$ cat src/rtl/regfile_pkg.sv
// Shared constants and types for the register-file write-port controller.
//   NUM_REGS / REG_AW / REG_DW : register file geometry (32 x 32)
//   state_t                    : controller phase, INIT (zero sweep) or RUN
//   reg_addr_t                 : register index type
package regfile_pkg;

  localparam int NUM_REGS = 32;
  localparam int REG_AW   = 5;
  localparam int REG_DW   = 32;

  // Two-phase controller; plain constants keep the encoding visible to
  // older tools and waveform viewers.
  typedef logic [0:0] state_t;
  localparam state_t INIT = 1'b0;
  localparam state_t RUN  = 1'b1;

  typedef logic [REG_AW-1:0] reg_addr_t;

endpackage

$ cat src/rtl/rr_arbiter.sv
// Combinational round-robin picker.
//   req : request vector
//   ptr : highest-priority index this cycle (owned by the parent)
//   gnt : one-hot grant to the first request at or after ptr, with wrap
//   idx : encoded index of gnt (0 when nothing is requested)
module rr_arbiter #(
  parameter  int N  = 3,
  localparam int IW = (N > 1) ? $clog2(N) : 1
) (
  input  logic [N-1:0]  req,
  input  logic [IW-1:0] ptr,
  output logic [N-1:0]  gnt,
  output logic [IW-1:0] idx
);

  // One spare bit so ptr + k (at most 2N-2) cannot overflow before the wrap.
  logic [IW:0]   sum;
  logic [IW-1:0] cand;

  // Walk the search order backwards so the earliest candidate is the last
  // one written and therefore wins; no "found" flag needed.
  always_comb begin
    gnt  = '0;
    idx  = '0;
    sum  = '0;
    cand = '0;
    for (int k = N - 1; k >= 0; k--) begin
      sum = {1'b0, ptr} + (IW+1)'(k);
      if (sum >= (IW+1)'(N)) sum = sum - (IW+1)'(N);
      cand = sum[IW-1:0];
      if (req[cand]) begin
        gnt       = '0;
        gnt[cand] = 1'b1;
        idx       = cand;
      end
    end
  end

endmodule

$ cat src/rtl/regfile_wb_arbiter.sv
// Write-port controller for the CPU register file.
// After reset it writes zero to every register, then shares the single
// write port among NREQ writeback sources with round-robin arbitration.
//   clk, rst   : clock, asynchronous active-high reset
//   req_valid  : per-requester write request
//   req_addr   : packed destination registers, requester i at [i*AW +: AW]
//   req_data   : packed write data, requester i at [i*DW +: DW]
//   req_ready  : one-hot accept (combinational, RUN only)
//   we_reg     : registered register-file write enable
//   wr_addr    : registered write address
//   wr_data    : registered write data
//   grant_id   : index of the last accepted requester
//   init_done  : high once the zero sweep has finished, until next reset
module regfile_wb_arbiter
  import regfile_pkg::*;
#(
  parameter  int NREQ = 3,
  parameter  int AW   = REG_AW,
  parameter  int DW   = REG_DW,
  localparam int GW   = (NREQ > 1) ? $clog2(NREQ) : 1
) (
  input  logic               clk,
  input  logic               rst,
  input  logic [NREQ-1:0]    req_valid,
  input  logic [NREQ*AW-1:0] req_addr,
  input  logic [NREQ*DW-1:0] req_data,
  output logic [NREQ-1:0]    req_ready,
  output logic               we_reg,
  output logic [AW-1:0]      wr_addr,
  output logic [DW-1:0]      wr_data,
  output logic [GW-1:0]      grant_id,
  output logic               init_done
);

  // Sweep counter runs one past the last register; the extra value marks
  // the idle cycle in which the controller hands over to RUN.
  localparam logic [AW:0] SWEEP_END = (AW+1)'(NUM_REGS);

  state_t          state;
  logic [AW:0]     cnt;
  logic [GW-1:0]   ptr;
  logic [NREQ-1:0] gnt;
  logic [GW-1:0]   gidx;
  logic [GW-1:0]   ptr_next;
  logic            accept;
  logic [AW-1:0]   sel_addr;
  logic [DW-1:0]   sel_data;

  logic [AW-1:0] addr_arr [NREQ];
  logic [DW-1:0] data_arr [NREQ];

  for (genvar i = 0; i < NREQ; i++) begin : g_unpack
    assign addr_arr[i] = req_addr[i*AW +: AW];
    assign data_arr[i] = req_data[i*DW +: DW];
  end

  rr_arbiter #(.N(NREQ)) u_rr (
    .req (req_valid),
    .ptr (ptr),
    .gnt (gnt),
    .idx (gidx)
  );

  assign req_ready = (state == RUN) ? gnt : '0;
  assign accept    = |req_ready;
  assign sel_addr  = addr_arr[gidx];
  assign sel_data  = data_arr[gidx];
  assign ptr_next  = (gidx == GW'(NREQ - 1)) ? '0 : gidx + 1'b1;

  always_ff @(posedge clk or posedge rst) begin
    if (rst) begin
      state     <= INIT;
      cnt       <= '0;
      ptr       <= '0;
      we_reg    <= 1'b0;
      wr_addr   <= '0;
      wr_data   <= '0;
      grant_id  <= '0;
      init_done <= 1'b0;
    end else if (state == INIT) begin
      if (cnt == SWEEP_END) begin
        state     <= RUN;
        init_done <= 1'b1;
        we_reg    <= 1'b0;
      end else begin
        we_reg  <= 1'b1;
        wr_addr <= cnt[AW-1:0];
        wr_data <= '0;
        cnt     <= cnt + 1'b1;
      end
    end else begin
      // x0 is hard-wired zero: the request is consumed and rotates the
      // pointer, but the write itself is suppressed and the bus holds.
      we_reg <= accept && (sel_addr != '0);
      if (accept) begin
        grant_id <= gidx;
        ptr      <= ptr_next;
        if (sel_addr != '0) begin
          wr_addr <= sel_addr;
          wr_data <= sel_data;
        end
      end
    end
  end

endmodule

$ cat config.mk
export PLATFORM = ihp-sg13g2
export DESIGN_NAME = regfile_wb_arbiter
export DESIGN_NICKNAME = d
export VERILOG_FILES = /design/src/rtl/regfile_pkg.sv /design/src/rtl/rr_arbiter.sv /design/src/rtl/regfile_wb_arbiter.sv
export SDC_FILE = /design/constraint.sdc
export NUM_CORES = 1
export LEC_CHECK = 0
export ABC_AREA = 1
export BUFFER_PORTS_ARGS = -buffer_cell sg13g2_buf_4
export CAP_MARGIN = 25
export CELL_PAD_IN_SITES_DETAIL_PLACEMENT = 0
export CELL_PAD_IN_SITES_GLOBAL_PLACEMENT = 2
export CORE_MARGIN = 20
export CORE_UTILIZATION = 28
export DETAILED_ROUTE_END_ITERATION = 12
export GPL_TIMING_DRIVEN = 1
export PLACE_DENSITY = 0.8
export SLEW_MARGIN = 10
export SYNTH_ARGS = -nofsm -noshare
export SYNTH_HDL_FRONTEND = slang
export SYNTH_SLANG_ARGS = --single-unit
export TNS_END_PERCENT = 20
$ cat constraint.sdc
create_clock -name clk -period 1.99 [get_ports clk]
set_input_delay 0 -clock clk [delete_from_list [all_inputs] [get_ports clk]]
set_output_delay 0 -clock clk [all_outputs]
set_load 0.02 [all_outputs]
---- After elaboration in Yosys (flattened, before gate mapping) ----
Index checks and enable logic that the tools add are counted.
storage, ports and cells
  register bits after elaboration ......... 50
  input port bits ......................... 116
  output and inout bits ................... 44
  logic and storage cells ................. 84
cells by class
  add/subtract/negate cells ............... 7
  $lt $le $gt $ge ......................... 10
  equality and inequality tests ........... 5
  mux-type cells .......................... 41
  bitwise gates (word level) .............. 3
  reductions and logical operators ........ 10
operators by type and width
  cell                                                                     count
  32-bit two-way mux                                                       6
  32-bit binary-select mux with 2-bit select                               1
  5-bit two-way mux                                                        6
  2-bit two-way mux                                                        7
  3-bit two-way mux                                                        4
  5-bit binary-select mux with 2-bit select                                1
  1-bit two-way mux                                                        10
  2-bit by 3-bit < comparator with 1-bit output, second input constant     3
  6-bit by 1-bit adder with 6-bit output, second input constant            1
  1-bit binary-select mux with 2-bit select                                3
  1-bit demux with 2-bit select                                            3
  6-bit == test, second input constant                                     1
  2-bit by 1-bit >= comparator with 1-bit output, second input constant    3
  3-bit by 2-bit >= comparator with 1-bit output, second input constant    2
  2-bit AND reduction                                                      3
  2-bit subtractor, second input constant                                  3
  5-bit nonzero test                                                       1
  1-bit logical AND                                                        4
  2-bit by 1-bit inequality test with 1-bit output, second input constant  2
  2-bit by 1-bit adder with 3-bit output, second input constant            1
  2-bit by 2-bit adder with 3-bit output, second input constant            1
  3-bit >= comparator, second input constant                               1
  2-bit inverter with 3-bit output                                         1
  3-bit AND reduction                                                      1
  other kinds (6)                                                          7

---- Longest topological paths before layout ----
Gate-level depths: netlist of run 1.
  word-level depth ........................ 16
  gate-level depth with buffers ........... 19
  mapped depth without buffers ............ 17

---- Cells and area by module ----
Synthesis of run 1 repeated with hierarchy kept, for this count alone.
unflattened totals
  cell total of the unflattened synthesis .. 408
  area, all modules ....................... 5383.2 sq um
by module, submodules not included
  module              instances  cells each  area an instance (sq um)  sequential area each (sq um)
  regfile_wb_arbiter  1          385         5203.5                    2449.4
  rr_arbiter          1          23          179.6                     0.0

---- Least setup slack after synthesis of run 1 ----
OpenSTA, ideal clock, no wires.
  path kind ............................... register -> register
  start ................................... reg ptr[1]
  end ..................................... reg wr_addr[2]
  setup time .............................. 119 ps
  data arrival time ....................... 1363 ps
  data required time ...................... 1871 ps
  setup slack ............................. 508 ps
  stages on the path, launching flop included .. 19
  buffers on the path ..................... 3
  clock period less this slack ............ 1482 ps
  cells stage by stage .................... dfrbpq_1 > inv_4 > nand3_1 > nand2_1 > nand2_2 > nand3_1 > nand2_2 > buf_4 > a21oi_1 > nand2_1 > nand2_1 > nor2b_1 > nand2_1 > nand2_2 > nand2_2 > buf_8 > buf_16 > nand2_2 > nand2_1
between the ends
  word-level cells in the longest chain between the ends .. 15
  elaborated cells between the ends (all ways) .. 51
  classes of those cells .................. 5 x add/sub; 9 x order compare; 2 x eq/ne; 28 x mux; 1 x bitwise; 6 x reduce/logical
ends and longest elaborated chain
  element                                                                                                 line                      text
  start: declaration                                                                                      regfile_wb_arbiter.sv:41  logic [GW-1:0] ptr;
  start signal: assignment                                                                                regfile_wb_arbiter.sv:97  ptr <= ptr_next;
  2-bit by 2-bit adder with 3-bit output                                                                  rr_arbiter.sv:28          sum = {1'b0, ptr} + (IW+1)'(k);
  3-bit by 2-bit >= comparator with 1-bit output / 2-bit subtractor (equally long branches)               rr_arbiter.sv:29          if (sum >= (IW+1)'(N)) sum = sum - (IW+1)'(N);
  2-bit two-way mux                                                                                       rr_arbiter.sv:29
  1-bit binary-select mux with 2-bit select                                                               rr_arbiter.sv:31          if (req[cand]) begin
  1-bit two-way mux (not written as such)                                                                 rr_arbiter.sv:31
  2-bit two-way mux (3 in a row)                                                                          rr_arbiter.sv:31
  2-bit inverter with 3-bit output (not written as such)                                                  regfile_wb_arbiter.sv:66  assign sel_addr = addr_arr[gidx];
  5-bit binary-select mux with 2-bit select                                                               regfile_wb_arbiter.sv:66
  5-bit two-way mux (not written as such) (2 in a row)                                                    regfile_wb_arbiter.sv:66
  5-bit nonzero test / 5-bit two-way mux (equally long branches)                                          regfile_wb_arbiter.sv:98  if (sel_addr != '0) begin
  2-bit by 1-bit inequality test with 1-bit output (no line) / 5-bit two-way mux (equally long branches)  --
  3-bit AND reduction (no line) / 5-bit two-way mux (equally long branches)                               --
  end signal: assignment                                                                                  regfile_wb_arbiter.sv:87  wr_addr <= cnt[AW-1:0];
  end signal: assignment                                                                                  regfile_wb_arbiter.sv:99  wr_addr <= sel_addr;
  end: declaration                                                                                        regfile_wb_arbiter.sv:29  output logic [AW-1:0] wr_addr,
Several ways; a longest one is shown, not always the timed one. The select of a mux whose other input is x is not followed.
A chain may end at the register's enable or synchronous reset.

---- Worst setup path after layout of run 1 ----
  start ................................... reg ptr[1]
  end ..................................... reg wr_data[29]
between the ends
  word-level cells in the longest chain between the ends .. 15
  elaborated cells between the ends (all ways) .. 54
  classes of those cells .................. 5 x add/sub; 9 x order compare; 2 x eq/ne; 31 x mux; 1 x bitwise; 6 x reduce/logical
ends and longest elaborated chain
  element                                                                                                         line                                                text
  2-bit by 2-bit adder with 3-bit output                                                                          rr_arbiter.sv:28
  3-bit by 2-bit >= comparator with 1-bit output / 2-bit subtractor (equally long branches)                       rr_arbiter.sv:29
  2-bit two-way mux                                                                                               rr_arbiter.sv:29
  1-bit binary-select mux with 2-bit select                                                                       rr_arbiter.sv:31
  1-bit two-way mux (not written as such)                                                                         rr_arbiter.sv:31
  2-bit two-way mux (3 in a row)                                                                                  rr_arbiter.sv:31
  2-bit inverter with 3-bit output (not written as such)                                                          regfile_wb_arbiter.sv:66, regfile_wb_arbiter.sv:67
  5-bit binary-select mux with 2-bit select / 32-bit binary-select mux with 2-bit select (equally long branches)  regfile_wb_arbiter.sv:66, regfile_wb_arbiter.sv:67
  5-bit two-way mux (not written as such) / 32-bit two-way mux (equally long branches) (2 in a row)               regfile_wb_arbiter.sv:66, regfile_wb_arbiter.sv:67
  5-bit nonzero test / 32-bit two-way mux (equally long branches)                                                 regfile_wb_arbiter.sv:98
  2-bit by 1-bit inequality test with 1-bit output (no line) / 32-bit two-way mux (equally long branches)         --
  3-bit AND reduction (no line) / 32-bit two-way mux (equally long branches)                                      --
  end signal: assignment                                                                                          regfile_wb_arbiter.sv:100                           wr_data <= sel_data;
  end: declaration                                                                                                regfile_wb_arbiter.sv:30                            output logic [DW-1:0] wr_data,
Several ways; a longest one is shown, not always the timed one. The select of a mux whose other input is x is not followed.

==> results of run 1 <==
==> how the worst min path moves through the flow <==
stage	slack [ps]	endpoint	start	cells past startpoint
after detailed placement	240	we_reg	we_reg$_DFF_PP0_	1
final	80	wr_data[6]$_DFFE_PP0P_	req_data[70]	5
after global placement	240	we_reg	we_reg$_DFF_PP0_	1
after global routing	80	wr_data[7]$_DFFE_PP0P_	req_data[71]	5
after CTS	70	wr_data[2]$_DFFE_PP0P_	req_data[66]	5
after floorplan	180	wr_data[2]$_DFFE_PP0P_	req_data[66]	4
==> per-layer routing <==
metal / vias to the layer above / GRT usage (%)
Metal5: - / 0
Metal4: 0 / 0
Metal3: 19 / 11.0
Metal2: 1441 / 17.5
Metal1: 1781 / -
==> logic make-up (layout without fill, tap and decap cells) <==
group,after synthesis,count (layout),share of synthesized area [%]
xor+xnor,6,6,1.56
buf+inv,51,250,9.36
compound gates,64,64,10.4
flops,49,49,42.9
simple gates,245,245,35.8
==> placed cells by master, fill, tap and decap left out <==
master    Yosys  final
nor2_1       62     62
nor4_1        1      1
nand3_1      42     42
nand2_1      89     89
nor2_2        1      1
nor2b_1       2      2
xnor2_1       5      5
a21o_1        1      1
dfrbpq_1     49     49
inv_1        22     29
xor2_1        1      1
buf_2         1      4
a21oi_1       5      5
nand2_2      26     26
nand4_1       2      2
o21ai_1      58     58
inv_4         1      1
inv_2         1      1
nor3_1       19     19
nand2b_1      1      1
buf_4         2    159
buf_8         6      9
buf_1        16     47
==> timing repair <==
item                                    CTS  global route
setup buffers                             0             3
gates resized for setup                   0             2
hold endpoints to repair                  0             0
endpoints found under the setup margin    0            31
==> cell type report <==
cell class,instances,area (µm²)
clock buffers,9,212
clock inverters,7,38.1
fillers,1256,11100
inverters,24,138
multi-input cells,315,2670
flip-flops and latches,49,2400
repair buffers,210,2690
==> power breakdown <==
part / switching [mW] / internal (mW) / total [mW]
Clock: 0.255 / 0.344 / 0.599
Combinational: 1.54 / 1.11 / 2.65
Sequential: 0.175 / 1.97 / 2.14
==> stage by stage <==
step	cell area, µm²	TNS (ps)	cells
4_1_cts	8120	0	611
5_1_grt	8150	-877	614
3_5_place_dp	7870	0	595
3_3_place_gp	7870	0	595
2_1_floorplan	5600	0	415
6_report	8150	0	614
==> critical path: cells and delay by family, from the launching register on <==
family | cells | cell delay, ps
AND/OR/NAND/NOR | 9 | 930
flip-flops | 1 | 230
buffers and inverters | 4 | 530
==> flow_summary.ini, run 1 <==
[flow_run]
maxCapViolCount = 0

[grt]
gr-total-overflow = 0
antenna_found_initial = 0
grt_pass1_wl_um = 25700
grt_max_degree = 9
track_usage_pct = 6.93
grt_pass1_vias = 3676

[worst_setup_path]
cp_slowest_cell = dfrbpq_1
cp_max_fo = 8
worstPathArrival_ps = 1850
rrSetupSlack_ps = 190
cp-startpoint = ptr[1]$_DFFE_PP0P_
worstReg2RegStart = ptr[1]$_DFFE_PP0P_
endpoint_kind = flop
cpPeakStageDelay_ps = 230
endpoint = wr_data[29]$_DFFE_PP0P_
start_kind = flop
worst_r2r_endpoint = wr_data[29]$_DFFE_PP0P_
path_cells = inv_4 > nor2_1 > nand2_1 > nand3_1 > nand2_2 > buf_1 > nand2_2 > nand3_1 > nand2_2 > buf_2 > buf_1 > nand3_1 > nand2_1
required_ps = 2040
criticalPathCategory = reg2reg
reg2reg_depth = 13

[floorplanning]
die_area_mm2 = 0.0329
ios = 160
taps = 0
die_width_um = 181
coreArea_mm2 = 0.0192
initial_core_util_pct = 29.2
rows = 36
chipHeight_um = 181

[sta]
drv_slew = 0
post-route-worst-setup-slack_ps = 192
period_minus_slack_ps = 1800
hold_slack_ps = 75.4
fmax_ghz = 0.556
relSlewSlack_pct = 85.6
timing.final.crit_share_pct = 90.3
setup_viol_count_final = 0
worst_pin_slew_ps = 361
finClkSkew_ps = 4.43
drv_fanout = 0
rsz0062_at_grt = true
finalHoldViolations = 0

[layout]
antenna_cells = 0
largest_reg_flops = 32
final_util_pct = 42.4
reg.largest.list = wr_data x32, cnt x6, wr_addr x5
regMostFlops = wr_data
nets = 725
syn_to_final_growth_pct = 45.5
drive_gt1_share_pct = 32.7

[worst_hold_path]
min_path_type = in2reg

[clock_network]
clock_latency_ps = 170
cts_tree = done
numCtsBuffers = 9
ctsLongestPathBuffers = 2
cts_root_buf = buf_8
h-tree-depth = 3
clock-sinks = 49
clk_pin_slew_ps = 30
hold_buffers = 0

[placed_design]
hpwl_um = 14500
gp_congestion = 0.563
port_buffers = 159
pre_cts_slack_ps = 152

[drt]
drtPass1Iterations = 4
drc = 0
dr_wl_metal3_um = 7580
drt-metal2-wl_um = 9290
top_layer = Metal4
viasPerCell = 5.28
drt-total-wl_um = 17000
wl_per_cell_um = 27.6
vias = 3241
dr_wl_metal4_um = 84
ant_nets = 0
drtIter0Drc = 112

[logic_synthesis]
synth_area_leaders = dfrbpq_1 (43%), nand2_1 (12%), o21ai_1 (9.4%)
synth_top_area_share_pct = 42.9
syn_area_per_cell_um2 = 13.5
synth_nets = 531
ys_ff_latch = 49
ys.flop_type = dfrbpq_1
synth_most_common_cell = nand2_1
synth_common_cells = nand2_1 (89), nor2_1 (62), o21ai_1 (58)
synthCells = 415
synth_cell_type_count = 24
synth_top_cell_by_area = dfrbpq_1
ys_warn_count = 1
seq_area_frac_synth_pct = 42.9
netlist_area_mm2 = 0.00560

[status]
status = finished, final reports clean

[pwr]
p_total_mw = 5.40
ir_drop_mv = 9.09
power.density_mw_per_mm2 = 662
p_leak_nw = 741
No activity file was read; power rests on OpenSTA's default activity.
==> run 2: changes to the inputs <==
--- a/config.mk
+++ b/config.mk
@@ -10,7 +10,7 @@
 export CAP_MARGIN = 25
 export CELL_PAD_IN_SITES_DETAIL_PLACEMENT = 0
 export CELL_PAD_IN_SITES_GLOBAL_PLACEMENT = 2
-export CORE_MARGIN = 20
+export CORE_MARGIN = 25
 export CORE_UTILIZATION = 28
 export DETAILED_ROUTE_END_ITERATION = 12
 export GPL_TIMING_DRIVEN = 1
==> run 2 against run 1 <==
Net effect:
- via count up 1.7%
- critical path type unchanged
- routed wire length up 4.4%
- combinational power up 3%
- critical endpoint is now wr_data[15]$_DFFE_PP0P_
- critical path depth up 1
- global-route usage down 0.48 points
- sequential power about the same
- clock power down 1%
- register-to-register slack worse by 20 ps
==> flow_summary.ini, run 2 (synthesized netlist as in run 1, its figures left out) <==
[worst_hold_path]
whs_path_depth = 5
hold-path-endpoint = wr_data[7]$_DFFE_PP0P_
min_path_type = in2reg
hp-start = req_data[71]

[sta]
drv_slew = 0
relSlewSlack_pct = 90.7
timing.final.crit_share_pct = 91.2
hold_slack_ps = 78.7
worst_pin_slew_ps = 232
post-route-worst-setup-slack_ps = 174
setup_viol_count_final = 0
fmax_ghz = 0.551
period_minus_slack_ps = 1820
finalHoldViolations = 0
finClkSkew_ps = 1.64
drv_fanout = 0

[pwr]
power.density_mw_per_mm2 = 667
ir_drop_mv = 7.78
p_total_mw = 5.45
p_leak_nw = 771

[placed_design]
post_dp_cell_area_mm2 = 0.00790
hpwl_um = 15400
gp_congestion = 0.565
port_buffers = 159
pre_cts_slack_ps = 108

[drt]
wl_per_cell_um = 28.8
drtIter0Drc = 167
drc = 0
drt-total-wl_um = 17700
vias = 3296
ant_nets = 0
drtPass1Iterations = 4
viasPerCell = 5.35

[grt]
grt_pass1_vias = 3570
grt_pass1_wl_um = 26000
antenna_found_initial = 0
grt_max_degree = 9
gr-total-overflow = 0
track_usage_pct = 6.45

[layout]
antenna_cells = 0
reg.largest.list = wr_data x32, cnt x6, wr_addr x5
largest_reg_flops = 32
drive_gt1_share_pct = 33.6
nets = 727
stdcell_area_mm2 = 0.00818
fillCellCount = 1285
regMostFlops = wr_data
syn_to_final_growth_pct = 46.1
final_common_cell = buf_4
final_cell_mix = buf_4 (160), nand2_1 (89), nor2_1 (62)

[status]
status = finished, final reports clean

[clock_network]
cts_root_buf = buf_8
ctsLongestPathBuffers = 2
cts_tree = done
hold_buffers = 0
h-tree-depth = 3
numCtsBuffers = 9
clock-sinks = 49
clk_pin_slew_ps = 30
clock_latency_ps = 170

[worst_setup_path]
criticalPathCategory = reg2reg
reg2reg_depth = 14
required_ps = 2050
worstReg2RegStart = ptr[1]$_DFFE_PP0P_
worst-path-buf-inv = 5
critPathTopFamily = buffers and inverters
cpMostUsedCell = buf_1
path_cells = inv_4 > nand3_1 > nand2_1 > nand2_2 > nand3_1 > nand2_2 > buf_1 > buf_1 > buf_1 > buf_1 > o21ai_1 > o21ai_1 > nand2_1 > nand2_1
endpoint_kind = flop
worst_r2r_endpoint = wr_data[15]$_DFFE_PP0P_
cp_max_fo = 8
start_kind = flop
worstPathArrival_ps = 1870
cp_slowest_cell = dfrbpq_1
rrSetupSlack_ps = 170
cpPeakStageDelay_ps = 230

[floorplanning]
rows = 37
die_width_um = 191
taps = 0
die_area_mm2 = 0.0366
ios = 160
chipHeight_um = 191
initial_core_util_pct = 28.5
coreArea_mm2 = 0.0197

[flow_run]
maxCapViolCount = 0
==> run 2: metal layers <==
layer | routed length, µm | vias to the layer above | GRT usage [%]
Metal2 | 10000 | 1498 | 16.5
Metal5 | 0 | - | 0
Metal1 | - | 1784 | -
Metal4 | 75 | 0 | 0.0734
Metal3 | 7610 | 14 | 9.95
==> run 2: timing repair <==
| item | 4_1_cts | 5_1_grt |
|---|---|---|
| setup buffers | 0 | 1 |
| resized for setup | 0 | 11 |
| setup endpoints to repair | 0 | 35 |
| endpoints found under the hold margin | 0 | 0 |
==> run 2: layout make-up <==
type,instances,area [µm²],area share [%]
inverters,24,138,1.69
clock buffers,9,212,2.60
multi-input cells,315,2670,32.7
clock inverters,7,38.1,0.466
flip-flops and latches,49,2400,29.3
repair buffers,212,2720,33.2
==> run 2: through the flow <==
step	utilization, %	TNS (ps)	instances
2_1_floorplan	-	0	415
3_3_place_gp	40.2	0	599
3_5_place_dp	40.2	0	599
4_1_cts	41.4	0	615
5_1_grt	41.6	-0.0369	616
6_report	41.6	0	616
==> run 2: how the worst max path moves through the flow <==
stage | startpoint | to | slack, ps | depth (start not counted)
after CTS | ptr[0]$_DFFE_PP0P_ | wr_data[0]$_DFFE_PP0P_ | 80 | 14
after global placement | ptr[0]$_DFFE_PP0P_ | wr_addr[4]$_DFFE_PP0P_ | 140 | 14
after global routing | ptr[1]$_DFFE_PP0P_ | wr_data[18]$_DFFE_PP0P_ | -0.04 | 15
final | ptr[1]$_DFFE_PP0P_ | wr_data[15]$_DFFE_PP0P_ | 170 | 14
after floorplan | ptr[1]$_DFFE_PP0P_ | wr_addr[2]$_DFFE_PP0P_ | 510 | 18
after detailed placement | ptr[0]$_DFFE_PP0P_ | wr_data[0]$_DFFE_PP0P_ | 110 | 14
==> run 2: worst register-to-register path: cells and delay by family, from the launching register on <==
kind            cells  stage delay, ps
compound gates      2             210
flops               1             230
buf+inv             5             690
simple gates        7             570
==> run 2: report_power, final <==
| group | switching [mW] | total, mW | internal [mW] |
|---|---|---|---|
| Combinational | 1.57 | 2.73 | 1.15 |
| Sequential | 0.162 | 2.13 | 1.97 |
| Clock | 0.247 | 0.591 | 0.343 |
| Total | 1.98 | 5.45 | 3.47 |
==> run 3: changes to the inputs <==
--- a/config.mk
+++ b/config.mk
@@ -10,8 +10,10 @@
 export CAP_MARGIN = 25
 export CELL_PAD_IN_SITES_DETAIL_PLACEMENT = 0
 export CELL_PAD_IN_SITES_GLOBAL_PLACEMENT = 2
+export CORE_ASPECT_RATIO = 1.75
 export CORE_MARGIN = 25
 export CORE_UTILIZATION = 28
+export CTS_CLUSTER_SIZE = 5
 export DETAILED_ROUTE_END_ITERATION = 12
 export GPL_TIMING_DRIVEN = 1
 export PLACE_DENSITY = 0.8
@@ -19,4 +21,3 @@
 export SYNTH_ARGS = -nofsm -noshare
 export SYNTH_HDL_FRONTEND = slang
 export SYNTH_SLANG_ARGS = --single-unit
-export TNS_END_PERCENT = 20
==> run 3 against run 2 <==
Net effect:
- critical path depth is 4 higher
- utilization is 0.51 points higher
- final cell count is 0.81% higher
- critical endpoint is now wr_data[2]$_DFFE_PP0P_
- combinational power is 4% higher
- hold slack worse by 5.5 ps
- via count is 1.7% higher
- worst setup slack better by 19 ps
- clock power is 3.6% higher
==> flow_summary.ini, run 3 (synthesized netlist as in run 1, its figures left out) <==
[drt]
wl_per_cell_um = 30.6
drtIter0Drc = 168
ant_nets = 0
drc = 0
drt-total-wl_um = 19000
viasPerCell = 5.40
drtPass1Iterations = 4
vias = 3351

[sta]
fmax_ghz = 0.557
drv_slew = 0
relSlewSlack_pct = 84.1
post-route-worst-setup-slack_ps = 193
finClkSkew_ps = 3.82
rsz0062_at_grt = false
timing.final.crit_share_pct = 90.3
worst_pin_slew_ps = 398
hold_slack_ps = 73.2
setup_viol_count_final = 0
finalHoldViolations = 0
fin_setup_tns_ps = 0
drv_fanout = 0
period_minus_slack_ps = 1800

[floorplanning]
chipHeight_um = 237
coreArea_mm2 = 0.0196
initial_core_util_pct = 28.5
rows = 49
die_width_um = 157
ios = 160
die_area_mm2 = 0.0372
taps = 0

[grt]
antenna_found_initial = 0
gr-total-overflow = 0
grt_pass1_vias = 3649
grt_max_degree = 9
grt_pass1_wl_um = 27800
track_usage_pct = 7.03

[layout]
nets = 732
final_util_pct = 42.1
fillCellCount = 1304
stdcell_area_mm2 = 0.00827
regMostFlops = wr_data
final_common_cell = buf_4
largest_reg_flops = 32
reg.largest.list = wr_data x32, cnt x6, wr_addr x5
final_cell_mix = buf_4 (164), nand2_1 (88), nor2_1 (61)
final_cells = 621
antenna_cells = 0
drive_gt1_share_pct = 34.3
syn_to_final_growth_pct = 47.7

[worst_setup_path]
start_kind = flop
worstReg2RegStart = ptr[1]$_DFFE_PP0P_
path_cells = inv_4 > nor2_2 > inv_1 > nand2_2 > nand3_1 > nand2_2 > buf_1 > a21oi_1 > nand2_1 > nand2_1 > nor2b_1 > nand2_1 > nand2_2 > nand2_2 > buf_2 > buf_2 > nand2_1 > nand2_1
worstPathArrival_ps = 1850
cp_slowest_cell = dfrbpq_1
cpMostUsedCell = nand2_1
cp_max_fo = 7
criticalPathCategory = reg2reg
cpPeakStageDelay_ps = 230
cp-startpoint = ptr[1]$_DFFE_PP0P_
endpoint_kind = flop
required_ps = 2050

[pwr]
p_leak_nw = 760
seqPwrFrac_pct = 38.4
power_frac_comb_pct = 50.7
p_total_mw = 5.58
power.switching_mw = 2.04
clock_power_share_pct = 11.0
cell_internal_pwr_mw = 3.53
power.density_mw_per_mm2 = 675
ir_drop_mv = 7.20
p_sw_share_pct = 36.6

[status]
status = finished, final reports clean

[placed_design]
gp_congestion = 0.572
port_buffers = 159
post_dp_cell_area_mm2 = 0.00794
dp_cells = 600
pre_cts_slack_ps = 75.9
hpwl_um = 16200

[clock_network]
ctsLongestPathBuffers = 2
clock-sinks = 49
cts_root_buf = buf_8
numCtsBuffers = 9
cts_tree = done
h-tree-depth = 3
clock_latency_ps = 180
clk_pin_slew_ps = 30

[worst_hold_path]
hp-start = req_data[76]
min_path_type = in2reg

[flow_run]
maxCapViolCount = 0
-- run 3: power groups by stage --
stage / clock network [mW] / logic (mW) / registers (mW)
after floorplan: 0 / 1.61 / 2.32
after global placement: 0 / 2.77 / 2.15
after detailed placement: 0 / 2.79 / 2.16
after CTS: 0.628 / 2.81 / 2.15
after global routing: 0.665 / 3.17 / 2.17
final: 0.612 / 2.83 / 2.14
-- run 3: repair_timing --
| item | CTS | global route |
|---|---|---|
| hold buffers | 0 | 0 |
| endpoints found under the setup margin | 0 | 38 |
| gates resized for setup | 0 | 14 |
| setup buffers | 0 | 5 |
-- run 3: layout make-up --
type	instances	area [µm²]	area share (%)
clock buffers	9	212	2.57
clock inverters	7	38.1	0.461
inverters	24	142	1.71
multi-input cells	315	2680	32.4
flip-flops and latches	49	2400	29.0
repair buffers	217	2800	33.8
-- run 3: path summary, 6_finish.rpt --
check	to	slack [ps]	cells after the start
max	wr_data[2]$_DFFE_PP0P_	190	18
min	wr_data[12]$_DFFE_PP0P_	70	5
max reg2reg	wr_data[2]$_DFFE_PP0P_	190	18
min reg2reg	cnt[0]$_DFFE_PP0P_	280	1
max in group asynchronous	ptr[1]$_DFFE_PP0P_	1270	4
min in group asynchronous	wr_data[20]$_DFFE_PP0P_	150	2
-- run 3: metal layers --
metal   track usage [%]  vias up  wire length (µm)
Metal1                -     1788                 -
Metal2             18.4     1534             10600
Metal3             10.6       29              8180
Metal4                0        0               226
Metal5                0        -                 0
-- run 3: worst max-delay path: cells and delay by family, from the launching register on --
kind            cells  cell delay [ps]
simple gates       12              910
buf+inv             5              480
flops               1              230
compound gates      1               60
